**config.mk**
```make
export PLATFORM = asap7
export DESIGN_NAME = stimulus_conditioner
export DESIGN_NICKNAME = d
export VERILOG_FILES = /design/src/rtl/stimulus_conditioner.sv
export SDC_FILE = /design/constraint.sdc
export NUM_CORES = 1
export LEC_CHECK = 0
export ABC_AREA = 1
export BUFFER_PORTS_ARGS = -buffer_cell BUFx2_ASAP7_75t_R
export CAP_MARGIN = 20
export CORE_MARGIN = 0.75
export CORE_UTILIZATION = 50
export CORNER = TC
export CTS_CLUSTER_DIAMETER = 40
export DETAILED_ROUTE_END_ITERATION = 16
export GPL_TIMING_DRIVEN = 1
export PLACE_DENSITY = 0.67
export REMOVE_ABC_BUFFERS = 1
export SLEW_MARGIN = 20
export SYNTH_ARGS = -nofsm -noshare
export SYNTH_HDL_FRONTEND = slang
export SYNTH_SLANG_ARGS = --single-unit
```
**constraint.sdc**
```tcl
# times in ps, capacitances in fF
create_clock -name clk -period 290 [get_ports clk]
set_input_delay 29 -clock clk [delete_from_list [all_inputs] [get_ports clk]]
set_output_delay 29 -clock clk [all_outputs]
set_load 2 [all_outputs]
```
**src/rtl/stimulus_conditioner.sv**
```systemverilog
// stimulus_conditioner
//   Turns N raw, asynchronous button/sensor levels into clean debounced
//   levels plus "pending event" bits that the consumer clears with a tick.
//
//   Parameters
//     N            number of stimulus channels
//     DEBOUNCE     cycles a changed (synchronised) sample must persist (2..256)
//     REPEAT_TICKS ticks between auto-repeat events (1..255)
//
//   Ports
//     clk          single clock, all state on the rising edge
//     rst          synchronous active-high reset
//     stim_raw     raw asynchronous levels, one bit per channel
//     tick         one-cycle consume strobe, clears every pending event
//     clr_ovr      clears all overrun flags
//     stim_level   debounced level per channel (registered)
//     stim_out     pending event per channel, held until a tick (registered)
//     event_any    combinational OR of stim_out
//     overrun      sticky per-channel "event lost" flag (registered)
//
//   Optional feature
//     Define STIM_AUTOREPEAT_EN to re-raise an event every REPEAT_TICKS ticks
//     while a channel stays pressed. Without it each press yields one event.

module stimulus_conditioner #(
  parameter int N            = 7,
  parameter int DEBOUNCE     = 16,
  parameter int REPEAT_TICKS = 8
) (
  input  logic         clk,
  input  logic         rst,
  input  logic [N-1:0] stim_raw,
  input  logic         tick,
  input  logic         clr_ovr,
  output logic [N-1:0] stim_level,
  output logic [N-1:0] stim_out,
  output logic         event_any,
  output logic [N-1:0] overrun
);

  // Counter only ever needs to reach DEBOUNCE-1 before it is cleared.
  localparam int            CW       = $clog2(DEBOUNCE + 1);
  localparam logic [CW-1:0] CNT_LAST = CW'(DEBOUNCE - 1);

  logic [N-1:0]  sync_a;
  logic [N-1:0]  sync_b;
  logic [CW-1:0] deb_cnt     [N];
  logic [CW-1:0] deb_cnt_nxt [N];
  logic [N-1:0]  level_nxt;
  logic [N-1:0]  rise;
  logic [N-1:0]  rep_fire;
  logic [N-1:0]  new_evt;
  logic [N-1:0]  out_nxt;
  logic [N-1:0]  ovr_nxt;

  // Debounce: a sample that disagrees with the current level must survive
  // DEBOUNCE consecutive edges; any agreeing sample restarts the count.
  always_comb begin
    level_nxt = stim_level;
    for (int ch = 0; ch < N; ch++) begin
      deb_cnt_nxt[ch] = deb_cnt[ch];
      if (sync_b[ch] == stim_level[ch]) begin
        deb_cnt_nxt[ch] = '0;
      end else if (deb_cnt[ch] == CNT_LAST) begin
        deb_cnt_nxt[ch] = '0;
        level_nxt[ch]   = sync_b[ch];
      end else begin
        deb_cnt_nxt[ch] = deb_cnt[ch] + CW'(1);
      end
    end
  end

  assign rise = level_nxt & ~stim_level;

`ifdef STIM_AUTOREPEAT_EN
  localparam int            RW       = (REPEAT_TICKS > 1) ? $clog2(REPEAT_TICKS) : 1;
  localparam logic [RW-1:0] REP_LAST = RW'(REPEAT_TICKS - 1);

  logic [RW-1:0] rep_cnt     [N];
  logic [RW-1:0] rep_cnt_nxt [N];

  // Auto-repeat: count consume ticks while the debounced level is high and
  // raise a fresh event on every REPEAT_TICKS-th one; a released channel
  // starts over from zero.
  always_comb begin
    rep_fire = '0;
    for (int ch = 0; ch < N; ch++) begin
      rep_cnt_nxt[ch] = rep_cnt[ch];
      if (!stim_level[ch]) begin
        rep_cnt_nxt[ch] = '0;
      end else if (tick) begin
        if (rep_cnt[ch] == REP_LAST) begin
          rep_cnt_nxt[ch] = '0;
          rep_fire[ch]    = 1'b1;
        end else begin
          rep_cnt_nxt[ch] = rep_cnt[ch] + RW'(1);
        end
      end
    end
  end

  // Repeat counter state.
  always_ff @(posedge clk) begin
    if (rst) begin
      for (int ch = 0; ch < N; ch++) rep_cnt[ch] <= '0;
    end else begin
      for (int ch = 0; ch < N; ch++) rep_cnt[ch] <= rep_cnt_nxt[ch];
    end
  end
`else
  // No auto-repeat: a press produces exactly one event.
  always_comb begin
    rep_fire = '0;
  end
`endif

  // Event bookkeeping. A tick consumes everything pending, but an event
  // arriving on the same edge survives it. An event landing on a still
  // pending, unconsumed bit is lost and flagged; a new flag beats clr_ovr.
  always_comb begin
    new_evt = rise | rep_fire;
    out_nxt = tick ? new_evt : (stim_out | new_evt);
    ovr_nxt = (clr_ovr ? '0 : overrun) | (new_evt & stim_out & ~{N{tick}});
  end

  // All state registers; reset overrides tick and clr_ovr.
  always_ff @(posedge clk) begin
    if (rst) begin
      sync_a     <= '0;
      sync_b     <= '0;
      stim_level <= '0;
      stim_out   <= '0;
      overrun    <= '0;
      for (int ch = 0; ch < N; ch++) deb_cnt[ch] <= '0;
    end else begin
      sync_a     <= stim_raw;
      sync_b     <= sync_a;
      stim_level <= level_nxt;
      stim_out   <= out_nxt;
      overrun    <= ovr_nxt;
      for (int ch = 0; ch < N; ch++) deb_cnt[ch] <= deb_cnt_nxt[ch];
    end
  end

  assign event_any = |stim_out;

endmodule
```
## Word level (Yosys, flattened, before mapping)

Memories as Yosys holds them, arrays and structs flattened.
Index checks and enable logic that the tools add are counted.

- Flip-flop bits (word level): 35
- RAM bits: 35
- Bits of input ports: 11
- Output and inout bits: 22
- Memories: 1

Memories:

| name | words | width | read ports | clocked after Yosys merged registers in | wr ports | RTL line | source |
|---|---|---|---|---|---|---|---|
| deb_cnt | 7 | 5 | 7 | 0 | 7 | 47 | `logic [CW-1:0] deb_cnt [N];` |

- Add/subtract/negate cells: 7
- Equal/unequal tests: 14
- Muxes and demuxes: 40
- Bitwise logic cells: 14
- Reduce and logical (&&, ||, !) cells: 1

Operators by type and width:

| cell | count |
|---|---|
| $mux 5 | 21 |
| $add 5x1->5 const B | 7 |
| $eq 5x4->1 const B | 7 |
| $and 7x7->7 | 3 |
| $mux 1 | 17 |
| $mux 7 | 2 |
| $not 7->7 | 2 |
| $or 7x7->7 | 2 |
| $eq 1x1->1 | 7 |
| $or 1x1->1 | 7 |
| $reduce_or 7->1 | 1 |

## Logic depth before layout (Yosys ltp)

Gate-level depths: netlist of run 1.
An unclocked memory read counts as a cell.

- Depth after elaboration: 8
- Gate-level depth with buffers: 6
- Gate-level depth less buffers: 6

## Least setup slack after synthesis of run 1

No wires, ideal clock.

- Kind: flip-flop to flip-flop
- Start: memory deb_cnt[3][0] in the netlist's numbering
- End: memory deb_cnt[3][0] in the netlist's numbering
- Library setup time: 20.2 ps
- Arrival time: 174.8 ps
- Data required time: 269.8 ps
- Setup slack: 95.0 ps
- Stages on the path, launching flop included: 6
- Clock period less this slack: 195.0 ps
- Cell sequence: DFFHQNx1 NOR2x1 NAND2x2 NOR3x2 INVx2 AND3x2

RTL lines:

| element | RTL line |
|---|---|
| start: declaration | 47 |

## Final worst setup path of run 1

- Start: register stim_out[1]
- End: output event_any

- Word-level cells in the longest chain between the ends: 1

RTL lines:

| element | RTL line | source |
|---|---|---|
| start: declaration | 36 | `output logic [N-1:0] stim_out,` |
| start signal: assignment | 139 | `stim_out <= out_nxt;` |
| $reduce_or 7->1 | 145 | `assign event_any = \|stim_out;` |
| end: declaration | 37 | `output logic event_any,` |

No other way between the ends.

==> results.md, run 1 <==
- Final std cells w/o fill: 442
- Net Sw Power: 0.1050 mW
- Cell Area, Placed: 47.55 sq um
- Crit path capture type: output pin
- DR pass1 iterations: 3
- Setup TNS: 0 ps
- Max-slew violations: 0
- Placed wire-length estimate: 411.2 um
- Register bit total from synthesis: 70
- Critical Path AT: 232 ps
- Sw Ratio: 22.39%
- Synth Instances: 317
- Dpl cells: 412
- CTS root buf: BUFx2
- CP max FO: 2
- Die H: 10.88 um
- Final ANT Viol Nets: 0
- Nets: 381
- Num CTS Buffers: 9
- Slew HR: 63.10%
- Pleak: 42.06 nW
- Commonest non-fill, non-tap cells in the layout: DFFHQNx1, BUFx2, INVx1
- Clock sinks: 70
- I/O pin total: 33
- Antenna diodes: 0
- Commonest non-fill, non-tap cell in the layout: DFFHQNx1
- Min cycle time layout: 261.3 ps
- Peak Freq: 3828 MHz
- Clock transition at path regs: 33 ps
- Worst-Skew Late Latency: 62 ps
- Yosys cell types: 26
- Core area: 85.76 sq um
- Final Cell Area: 49.95 sq um
- Final setup vio count: 0
- Layout cell share with drive strength beyond 1: 30.48%
- Fin. Hold Viols: 0
- CP delay by family, top: simple AND/OR/NAND/NOR gates
- Layout area overhead: 13.59%
- # fillers: 473
- Vias per Instance: 5.475
- Clock share of power: 33.7%
- Worst hold path class: in -> reg
- YS warnings: 1
- CP startpoint kind: flop
- Most frequent CP cell: OR4x1
- GRT overflow: 0
- Max Cap Viol: 0
- Vias in the first global route: 2411
- Largest net degree at the start of global routing: 28
- Actual slew at the worst max-slew pin: 118.1 ps
- WL/cell: 1.256 um
- Critical-path cell list: INVx1 -> OR4x1 -> OR4x1 -> BUFx2
- Pint: 0.3639 mW
- FP Rows: 34
- Unrepaired setup endpoints after global routing: no
- Initial DRC Count: 37
- Clock buffer depth: 2
- Seq/Total Area, Yosys: 46.42%
- Footprint of the multi-input gates: 19.89 sq um
- H-tree levels: 3
- Port Buf Inserts: 32
- Full die area: 118.3 sq um
- First-pass GRT wire length: 976 um
- Die W: 10.88 um
- Slowest-stage cell, CP: DFFHQNx1
- Worst path buffer plus inverter count: 2
- Mapped Area: 43.97 sq um
- Combinational Power Share: 4.6%
- Initial cell density of the core: 51.27%
- Register area: 20.41 sq um
- Post-CTS Resized: 0
- Max incr delay on CP: 61 ps
- Via count: 2420
- Reg power frac: 61.7%
- VDD IR max: 2.067 mV
- CTS tree: done
- Syn_area_per_cell: 0.1387 sq um
- Tcrit/Tclk final: 90.09%
- # DRC: 0
- Critical path class: reg -> out
- Outcome: finished, final reports clean
- Gpl congestion: 0.5265
- CP required: 261 ps
- Routed Wire Length: 555 um
- GRT Overall Usage: 6.372%
- Layout Skew: 6.083 ps
- PwrDens: 9387 nW/um^2
- Total Power: 0.4689 mW
- Final Util: 58.25%
## flip-flops by register name, summed over array words and instances, names as in the netlist
name and flops:
deb_cnt 35, overrun 7, stim_level 7, stim_out 7, sync_a 7, sync_b 7
## cell families (layout without fill, tap and decap cells)
family | Yosys count | after routing | share of synthesized area [%]
AOI/OAI and AO/OA | 45 | 45 | 11.84
xor gates and xnor gates | 5 | 5 | 1.824
buffers and inverters | 65 | 122 | 8.355
DFF | 70 | 70 | 46.42
and+or+nand+nor | 132 | 132 | 31.56
## synth_stat cells (all sizes together)
library cell	instances	area, sq um
XOR2	5	0.8019
AND2	9	0.7873
OAI21	10	1.166
DFFHQN	70	20.41
OA211	2	0.2333
AOI211	1	0.1750
BUF	6	0.8311
AOI21	25	2.916
NOR2	48	4.432
NAND3	10	1.735
NOR3	5	1.327
INV	59	2.843
OR3	1	0.08748
NAND2	37	3.528
AND3	20	1.779
OA21	7	0.7144
OR4	2	0.2041
## path summary, 6_finish.rpt
path	to	start	slack, ps	cells past startpoint
worst max register to register	stim_level[2]$_SDFF_PP0_	deb_cnt[2][0]$_SDFF_PP0_	85	6
worst min-delay path	sync_a[4]$_SDFF_PP0_	stim_raw[4]	15	4
worst max-delay path	event_any	stim_out[1]$_SDFF_PP0_	29	4
worst min register to register	sync_b[2]$_SDFF_PP0_	sync_a[2]$_SDFF_PP0_	43	1
## power by group through the flow
| stage | clock [mW] | sequential, mW | combinational (mW) |
|---|---|---|---|
| global placement | 0 | 0.302 | 0.0184 |
| floorplan | 0 | 0.302 | 0.0108 |
| global route | 0.171 | 0.289 | 0.0230 |
| detailed placement | 0 | 0.302 | 0.0186 |
| CTS | 0.162 | 0.289 | 0.0217 |
| finish | 0.158 | 0.289 | 0.0216 |
## metal layers
| layer | vias to the layer above | share of wire (%) | wire (um) | track usage [%] |
|---|---|---|---|---|
| M1 | 1077 | - | - | - |
| M2 | 1254 | 43 | 239 | 13.73 |
| M3 | 68 | 47 | 259 | 11.88 |
| M4 | 21 | 6.5 | 36 | 2.777 |
| M5 | 0 | 3.4 | 19 | 2.960 |
| M6 | 0 | 0 | 0 | 0 |
| M7 | - | 0 | 0 | 0 |
## worst min-delay path, stage by stage
cell,delay (ps)
BUFx2,15
BUFx2,17
BUFx2,17
AND2x2,19
## layout make-up
type | count | area share [%]
Sequential cell | 70 | 40.86
Multi-Input combinational cell | 182 | 39.81
Tap cell | 68 | 3.970
Inverter | 59 | 5.692
Timing Repair Buffer | 48 | 7.034
Clock buffer | 15 | 2.627
## stage by stage
step	hold slack [ps]	worst slack [ps]
4_1_cts	2.257	23.90
5_1_grt	10.15	13.86
3_5_place_dp	49.40	85.38
3_3_place_gp	49.10	89.42
2_1_floorplan	23.71	95.00
6_report	14.83	28.75
## timing repair
| action | CTS | global route |
|---|---|---|
| setup buffers | 0 | 0 |
| hold buffers | 14 | 1 |
| endpoints found under the hold margin | 7 | 1 |
(Power assumes the default switching activity.)
==> run 2: changes to the inputs <==
REMOVE_ABC_BUFFERS = not set   (was 1)
==> run 2 against run 1 <==
Via count rose by 1.5%. First-iteration DRC count rose by 22%. Non-clock buffer count rose by 2. Sequential share of layout area fell by 0.61 points. Utilization rose by 0.88 points. Power rose by 12%. Clock skew fell by 0.12 ps. Final area rose by 1.5%. Final cell count rose by 0.68%. Routed wire length rose by 0.90%. Critical path type unchanged. Largest power group unchanged. Highest routed layer unchanged.
==> results.md, run 2 (synthesis results as in run 1) <==
- Setup TNS: 0 ps (unchanged)
- Routing usage on M3: 12.63% (+0.75 points)
- Critical path class: reg -> out
- Port Buf Inserts: 32 (unchanged)
- PwrDens: 10340 nW/um^2 (+10%)
- Footprint of the multi-input gates: 19.89 sq um (unchanged)
- CTS root buf: BUFx2
- Pleak: 43.25 nW (+2.8%)
- Peak Freq: 3757 MHz (-1.9%)
- Commonest non-fill, non-tap cell in the layout: DFFHQNx1
- Synth Net Count: 328
- Max FFs per register: 35 (unchanged)
- Final ANT Viol Nets: 0 (unchanged)
- GR peak layer: M2
- Unrepaired setup endpoints after global routing: no
- Antenna diodes: 0 (unchanged)
- Max-slew violations: 0 (unchanged)
- Core area: 85.76 sq um (unchanged)
- CTS tree: done
- Vias per Instance: 5.521 (+0.84%)
- GR Util M2: 13.58% (-0.14 points)
- Clock transition at path regs: 34 ps (+2 ps)
- Layout cell share with drive strength beyond 1: 31.03% (+0.55 points)
- FP Rows: 34 (unchanged)
- I/O pin total: 33 (unchanged)
- Min cycle time layout: 266.2 ps (+4.937 ps)
- Critical Path AT: 237 ps (+5 ps)
- Crit path capture type: output pin
- WL/cell: 1.258 um (+0.22%)
- Slew HR: 64.45% (+1.4 points)
- CP required: 261 ps (about the same)
- Vias in the first global route: 2511 (+4.1%)
- VDD IR max: 2.913 mV (+41%)
- # DRC: 0 (unchanged)
- Placed wire-length estimate: 417.4 um (+1.5%)
- Full die area: 118.3 sq um (unchanged)
- Commonest non-fill, non-tap cells in the layout: DFFHQNx1, BUFx2, INVx1
- Actual slew at the worst max-slew pin: 113.8 ps (-4.322 ps)
- M4 GRT Util: 2.074% (-0.70 points)
- Nets: 383 (+0.52%)
- Routed Wire Length: 560 um (+0.90%)
- GRT Overall Usage: 6.391% (+0.019 points)
- Layout area overhead: 15.32%
- CP startpoint kind: flop
- CP max FO: 2 (unchanged)
- Worst Reg-to-Reg Cells: 6 (unchanged)
- Die W: 10.88 um (unchanged)
- Largest net degree at the start of global routing: 28 (unchanged)
- Outcome: finished, final reports clean
- Clock sinks: 70 (unchanged)
- H-tree levels: 3 (unchanged)
- Via count: 2457 (+1.5%)
- GRT overflow: 0 (unchanged)
- Worst hold path class: in -> reg
- Initial cell density of the core: 51.27% (unchanged)
- Die H: 10.88 um (unchanged)
- Clock buffer depth: 2 (unchanged)
- Final Cell Area: 50.71 sq um (+1.5%)
- Final setup vio count: 0 (unchanged)
- DR pass1 iterations: 4 (+1)
- Worst-Skew Late Latency: 63 ps (about the same)
- Gpl congestion: 0.5271 (+0.11%)
- Tcrit/Tclk final: 91.79% (+1.7 points)
- # fillers: 455 (-3.8%)
- First-pass GRT wire length: 999 um (+2.4%)
- Cell Area, Placed: 47.55 sq um (unchanged)
- Max Cap Viol: 0 (unchanged)
- Initial DRC Count: 45 (+22%)
- Register area: 20.41 sq um (unchanged)
- Fin. Hold Viols: 0 (unchanged)
- Num CTS Buffers: 9 (unchanged)
- Hold Crit Depth: 4 (unchanged)
- Layout Skew: 5.967 ps (-0.1164 ps)
- Largest Register: deb_cnt
- Setup Fix Bufs, Post-CTS: 0 (unchanged)
==> run 2: metal layers <==
metal | wire [um] | share of wire, % | vias up
M7 | 0 | 0 | -
M6 | 0 | 0 | 0
M1 | - | - | 1082
M4 | 28 | 5.0 | 29
M5 | 22 | 3.9 | 0
M3 | 264 | 47 | 66
M2 | 244 | 44 | 1280
==> run 2: cell type report <==
type | count | area share, %
clock buffers | 16 | 3.795
inverters | 59 | 5.607
multi-input cells | 182 | 39.22
flip-flops and latches | 70 | 40.25
well taps | 68 | 3.910
repair buffers | 50 | 7.217
==> run 2: critical path: stages, from the launching register on <==
cell and delay, ps:
DFFHQNx1 62, INVx1 15, OR4x1 41, OR4x1 33
BUFx2 23
==> run 2: power breakdown <==
group	switching [mW]	total, mW	internal (mW)
Combinational	0.0121	0.0221	0.0100
Clock	0.0974	0.213	0.116
Sequential	0.00296	0.289	0.286
Total	0.112	0.524	0.412
==> run 2: path summary, 6_finish.rpt <==
check | startpoint | endpoint | slack (ps)
worst max-delay path | stim_out[2]$_SDFF_PP0_ | event_any | 24
worst min-delay path | tick | stim_out[1]$_SDFF_PP0_ | 12
worst max register to register | deb_cnt[2][0]$_SDFF_PP0_ | stim_level[2]$_SDFF_PP0_ | 88
worst min register to register | sync_a[5]$_SDFF_PP0_ | sync_b[5]$_SDFF_PP0_ | 45
==> run 2: repair_timing <==
action | in CTS | in global routing
resized for setup | 0 | 0
hold endpoints to repair | 8 | 0
hold buffers | 17 | 0
==> run 2: metrics by stage <==
stage               util, %  power (mW)  cells  setup WS (ps)  hold slack (ps)
finish                59.13      0.5244    445          23.81            11.80
global route          59.13      0.5394    445          10.61            8.599
CTS                   59.13      0.5287    445          17.89            10.41
detailed placement    55.44      0.3204    412          87.40            49.12
global placement      55.44      0.3203    412          89.33            49.14
floorplan                 -      0.3186    317          95.00            36.02
==> run 3: changes to the inputs <==
BUFFER_PORTS_ARGS = -buffer_cell BUFx4_ASAP7_75t_R   (was -buffer_cell BUFx2_ASAP7_75t_R)
RECOVER_POWER = 50   (was not set)
==> run 3 against run 2 <==
Final area fell by 0.34%. Highest routed layer unchanged. Critical path depth did not move. Via count fell by 3.3%. Non-clock buffer count fell by 7. Largest power group unchanged. Worst hold slack got worse by 6.8 ps. Critical endpoint unchanged. Combinational power fell by 5%. Register-to-register slack got worse by 11 ps.
==> results.md, run 3 (synthesis results as in run 1) <==
- Port Buf Inserts: 32 (unchanged)
- Clock sinks: 70 (unchanged)
- Final std cells w/o fill: 438 (-1.6%)
- Initial cell density of the core: 51.27% (unchanged)
- Via count: 2375 (-3.3%)
- Final setup vio count: 0 (unchanged)
- Layout area overhead: 14.92%
- Layout Skew: 5.853 ps (-0.1136 ps)
- Nets: 376 (-1.8%)
- Max-slew violations: 0 (unchanged)
- CP startpoint kind: flop
- Fin. Hold Viols: 0 (unchanged)
- Layout cell share with drive strength beyond 1: 27.84% (-3.2 points)
- Max incr delay on CP: 62 ps (about the same)
- CP max FO: 2 (unchanged)
- PwrDens: 10200 nW/um^2 (-1.4%)
- Antenna diodes: 0 (unchanged)
- Commonest non-fill, non-tap cells in the layout: DFFHQNx1, INVx1, NOR2x1
- Largest Register: deb_cnt
- Max Cap Viol: 0 (unchanged)
- Slew HR: 47.13% (-17 points)
- Clock buffer depth: 2 (unchanged)
- CTS tree: done
- Critical Path AT: 244 ps (+7 ps)
- Unrepaired setup endpoints after global routing: no
- Worst path buffer plus inverter count: 2 (unchanged)
- VDD IR max: 3.242 mV (+11%)
- Min cycle time layout: 273.0 ps (+6.832 ps)
- Peak Freq: 3663 MHz (-2.5%)
- Die W: 10.88 um (unchanged)
- Synth Net Count: 328 (unchanged)
- CP required: 261 ps (about the same)
- Critical path class: reg -> out
- Actual slew at the worst max-slew pin: 169.2 ps (+55.42 ps)
- Gpl congestion: 0.5305 (+0.65%)
- CTS Hold Bufs: 7 (-10)
- FP Rows: 34 (unchanged)
- Initial DRC Count: 56 (+24%)
- WL/cell: 1.276 um (+1.4%)
- # DRC: 0 (unchanged)
- Final WS setup: 16.98 ps (-6.832 ps)
- Most frequent CP cell: OR4x1
- DR pass1 iterations: 3 (-1)
- Largest net degree at the start of global routing: 29 (+3.6%)
- Placed wire-length estimate: 420.7 um (+0.79%)
- Die H: 10.88 um (unchanged)
- CTS root buf: BUFx2
- Setup Fix Bufs, Post-CTS: 0 (unchanged)
- Vias in the first global route: 2319 (-7.6%)
- Worst-Skew Late Latency: 63 ps (about the same)
- Register area: 20.41 sq um (unchanged)
- Core area: 85.76 sq um (unchanged)
- Worst hold path class: in -> reg
- Place WS: 85.12 ps (-2.283 ps)
- # fillers: 471 (+3.5%)
- GRT overflow: 0 (unchanged)
- Vias per Instance: 5.422 (-1.8%)
- Full die area: 118.3 sq um (unchanged)
- GRT Overall Usage: 6.220% (-0.17 points)
- Num CTS Buffers: 9 (unchanged)
- Crit path capture type: output pin
- Setup TNS: 0 ps (unchanged)
- Critical-path cell list: INVx1 -> OR4x1 -> OR4x1 -> BUFx4
- Slowest-stage cell, CP: DFFHQNx1
- First-pass GRT wire length: 971 um (-2.8%)
- Post-CTS Resized: 0 (unchanged)
- Dpl cells: 411 (-0.24%)
- Outcome: finished, final reports clean
- Clock transition at path regs: 36 ps (+2 ps)
- Max FFs per register: 35 (unchanged)
- Final Util: 58.93% (-0.20 points)
- Tcrit/Tclk final: 94.15% (+2.4 points)
- H-tree levels: 3 (unchanged)
- Pleak: 44.65 nW (+3.2%)
- Routed Wire Length: 559 um (-0.18%)
- Commonest non-fill, non-tap cell in the layout: DFFHQNx1
- Final ANT Viol Nets: 0 (unchanged)
- Footprint of the multi-input gates: 19.54 sq um (-1.8%)
- I/O pin total: 33 (unchanged)
- CP delay by family, top: simple AND/OR/NAND/NOR gates
run 3: metal layers:
layer	GRT usage, %	wire [um]	vias up
M7	0	0	-
M6	0	0	0
M5	2.716	20	0
M4	2.074	23	27
M3	11.65	259	57
M2	14.08	255	1223
M1	-	-	1068
run 3: worst paths after layout:
check,to,cells past startpoint,from,slack (ps)
worst min-delay path,sync_a[3]$_SDFF_PP0_,3,stim_raw[3],5
worst max register to register,stim_level[3]$_SDFF_PP0_,6,deb_cnt[3][0]$_SDFF_PP0_,77
worst min register to register,sync_b[5]$_SDFF_PP0_,1,sync_a[5]$_SDFF_PP0_,42
worst max-delay path,event_any,4,stim_out[1]$_SDFF_PP0_,17
run 3: power breakdown:
part	internal [mW]	switching, mW	total, mW	leakage (nW)
Combinational	0.00986	0.0113	0.0211	26.9
Sequential	0.286	0.00293	0.289	15.4
Clock	0.102	0.103	0.205	2.29
run 3: metrics by stage:
step           instance area [sq um]  hold WS [ps]  total power [mW]
6_report                       50.53         4.995            0.5154
3_5_place_dp                   48.39         49.11            0.3215
3_3_place_gp                   48.39         49.11            0.3213
5_1_grt                        50.53        0.2635            0.5268
4_1_cts                        50.72        0.9580            0.5177
2_1_floorplan                  43.97         36.02            0.3186
run 3: worst reg2reg max path: stages, from the launching register on:
cell and delay (ps):
DFFHQNx1 72, NOR2x1 21, NAND2x1 33, NOR3x2 29, INVx2 18, NAND2x1 12, AOI21x1 12
run 3: cell type report:
cell class,count,area share (%)
flip-flops and latches,70,40.39
multi-input cells,182,38.66
repair buffers,43,7.992
inverters,59,5.424
well taps,68,3.924
clock buffers,13,3.116
clock inverters,3,0.4905
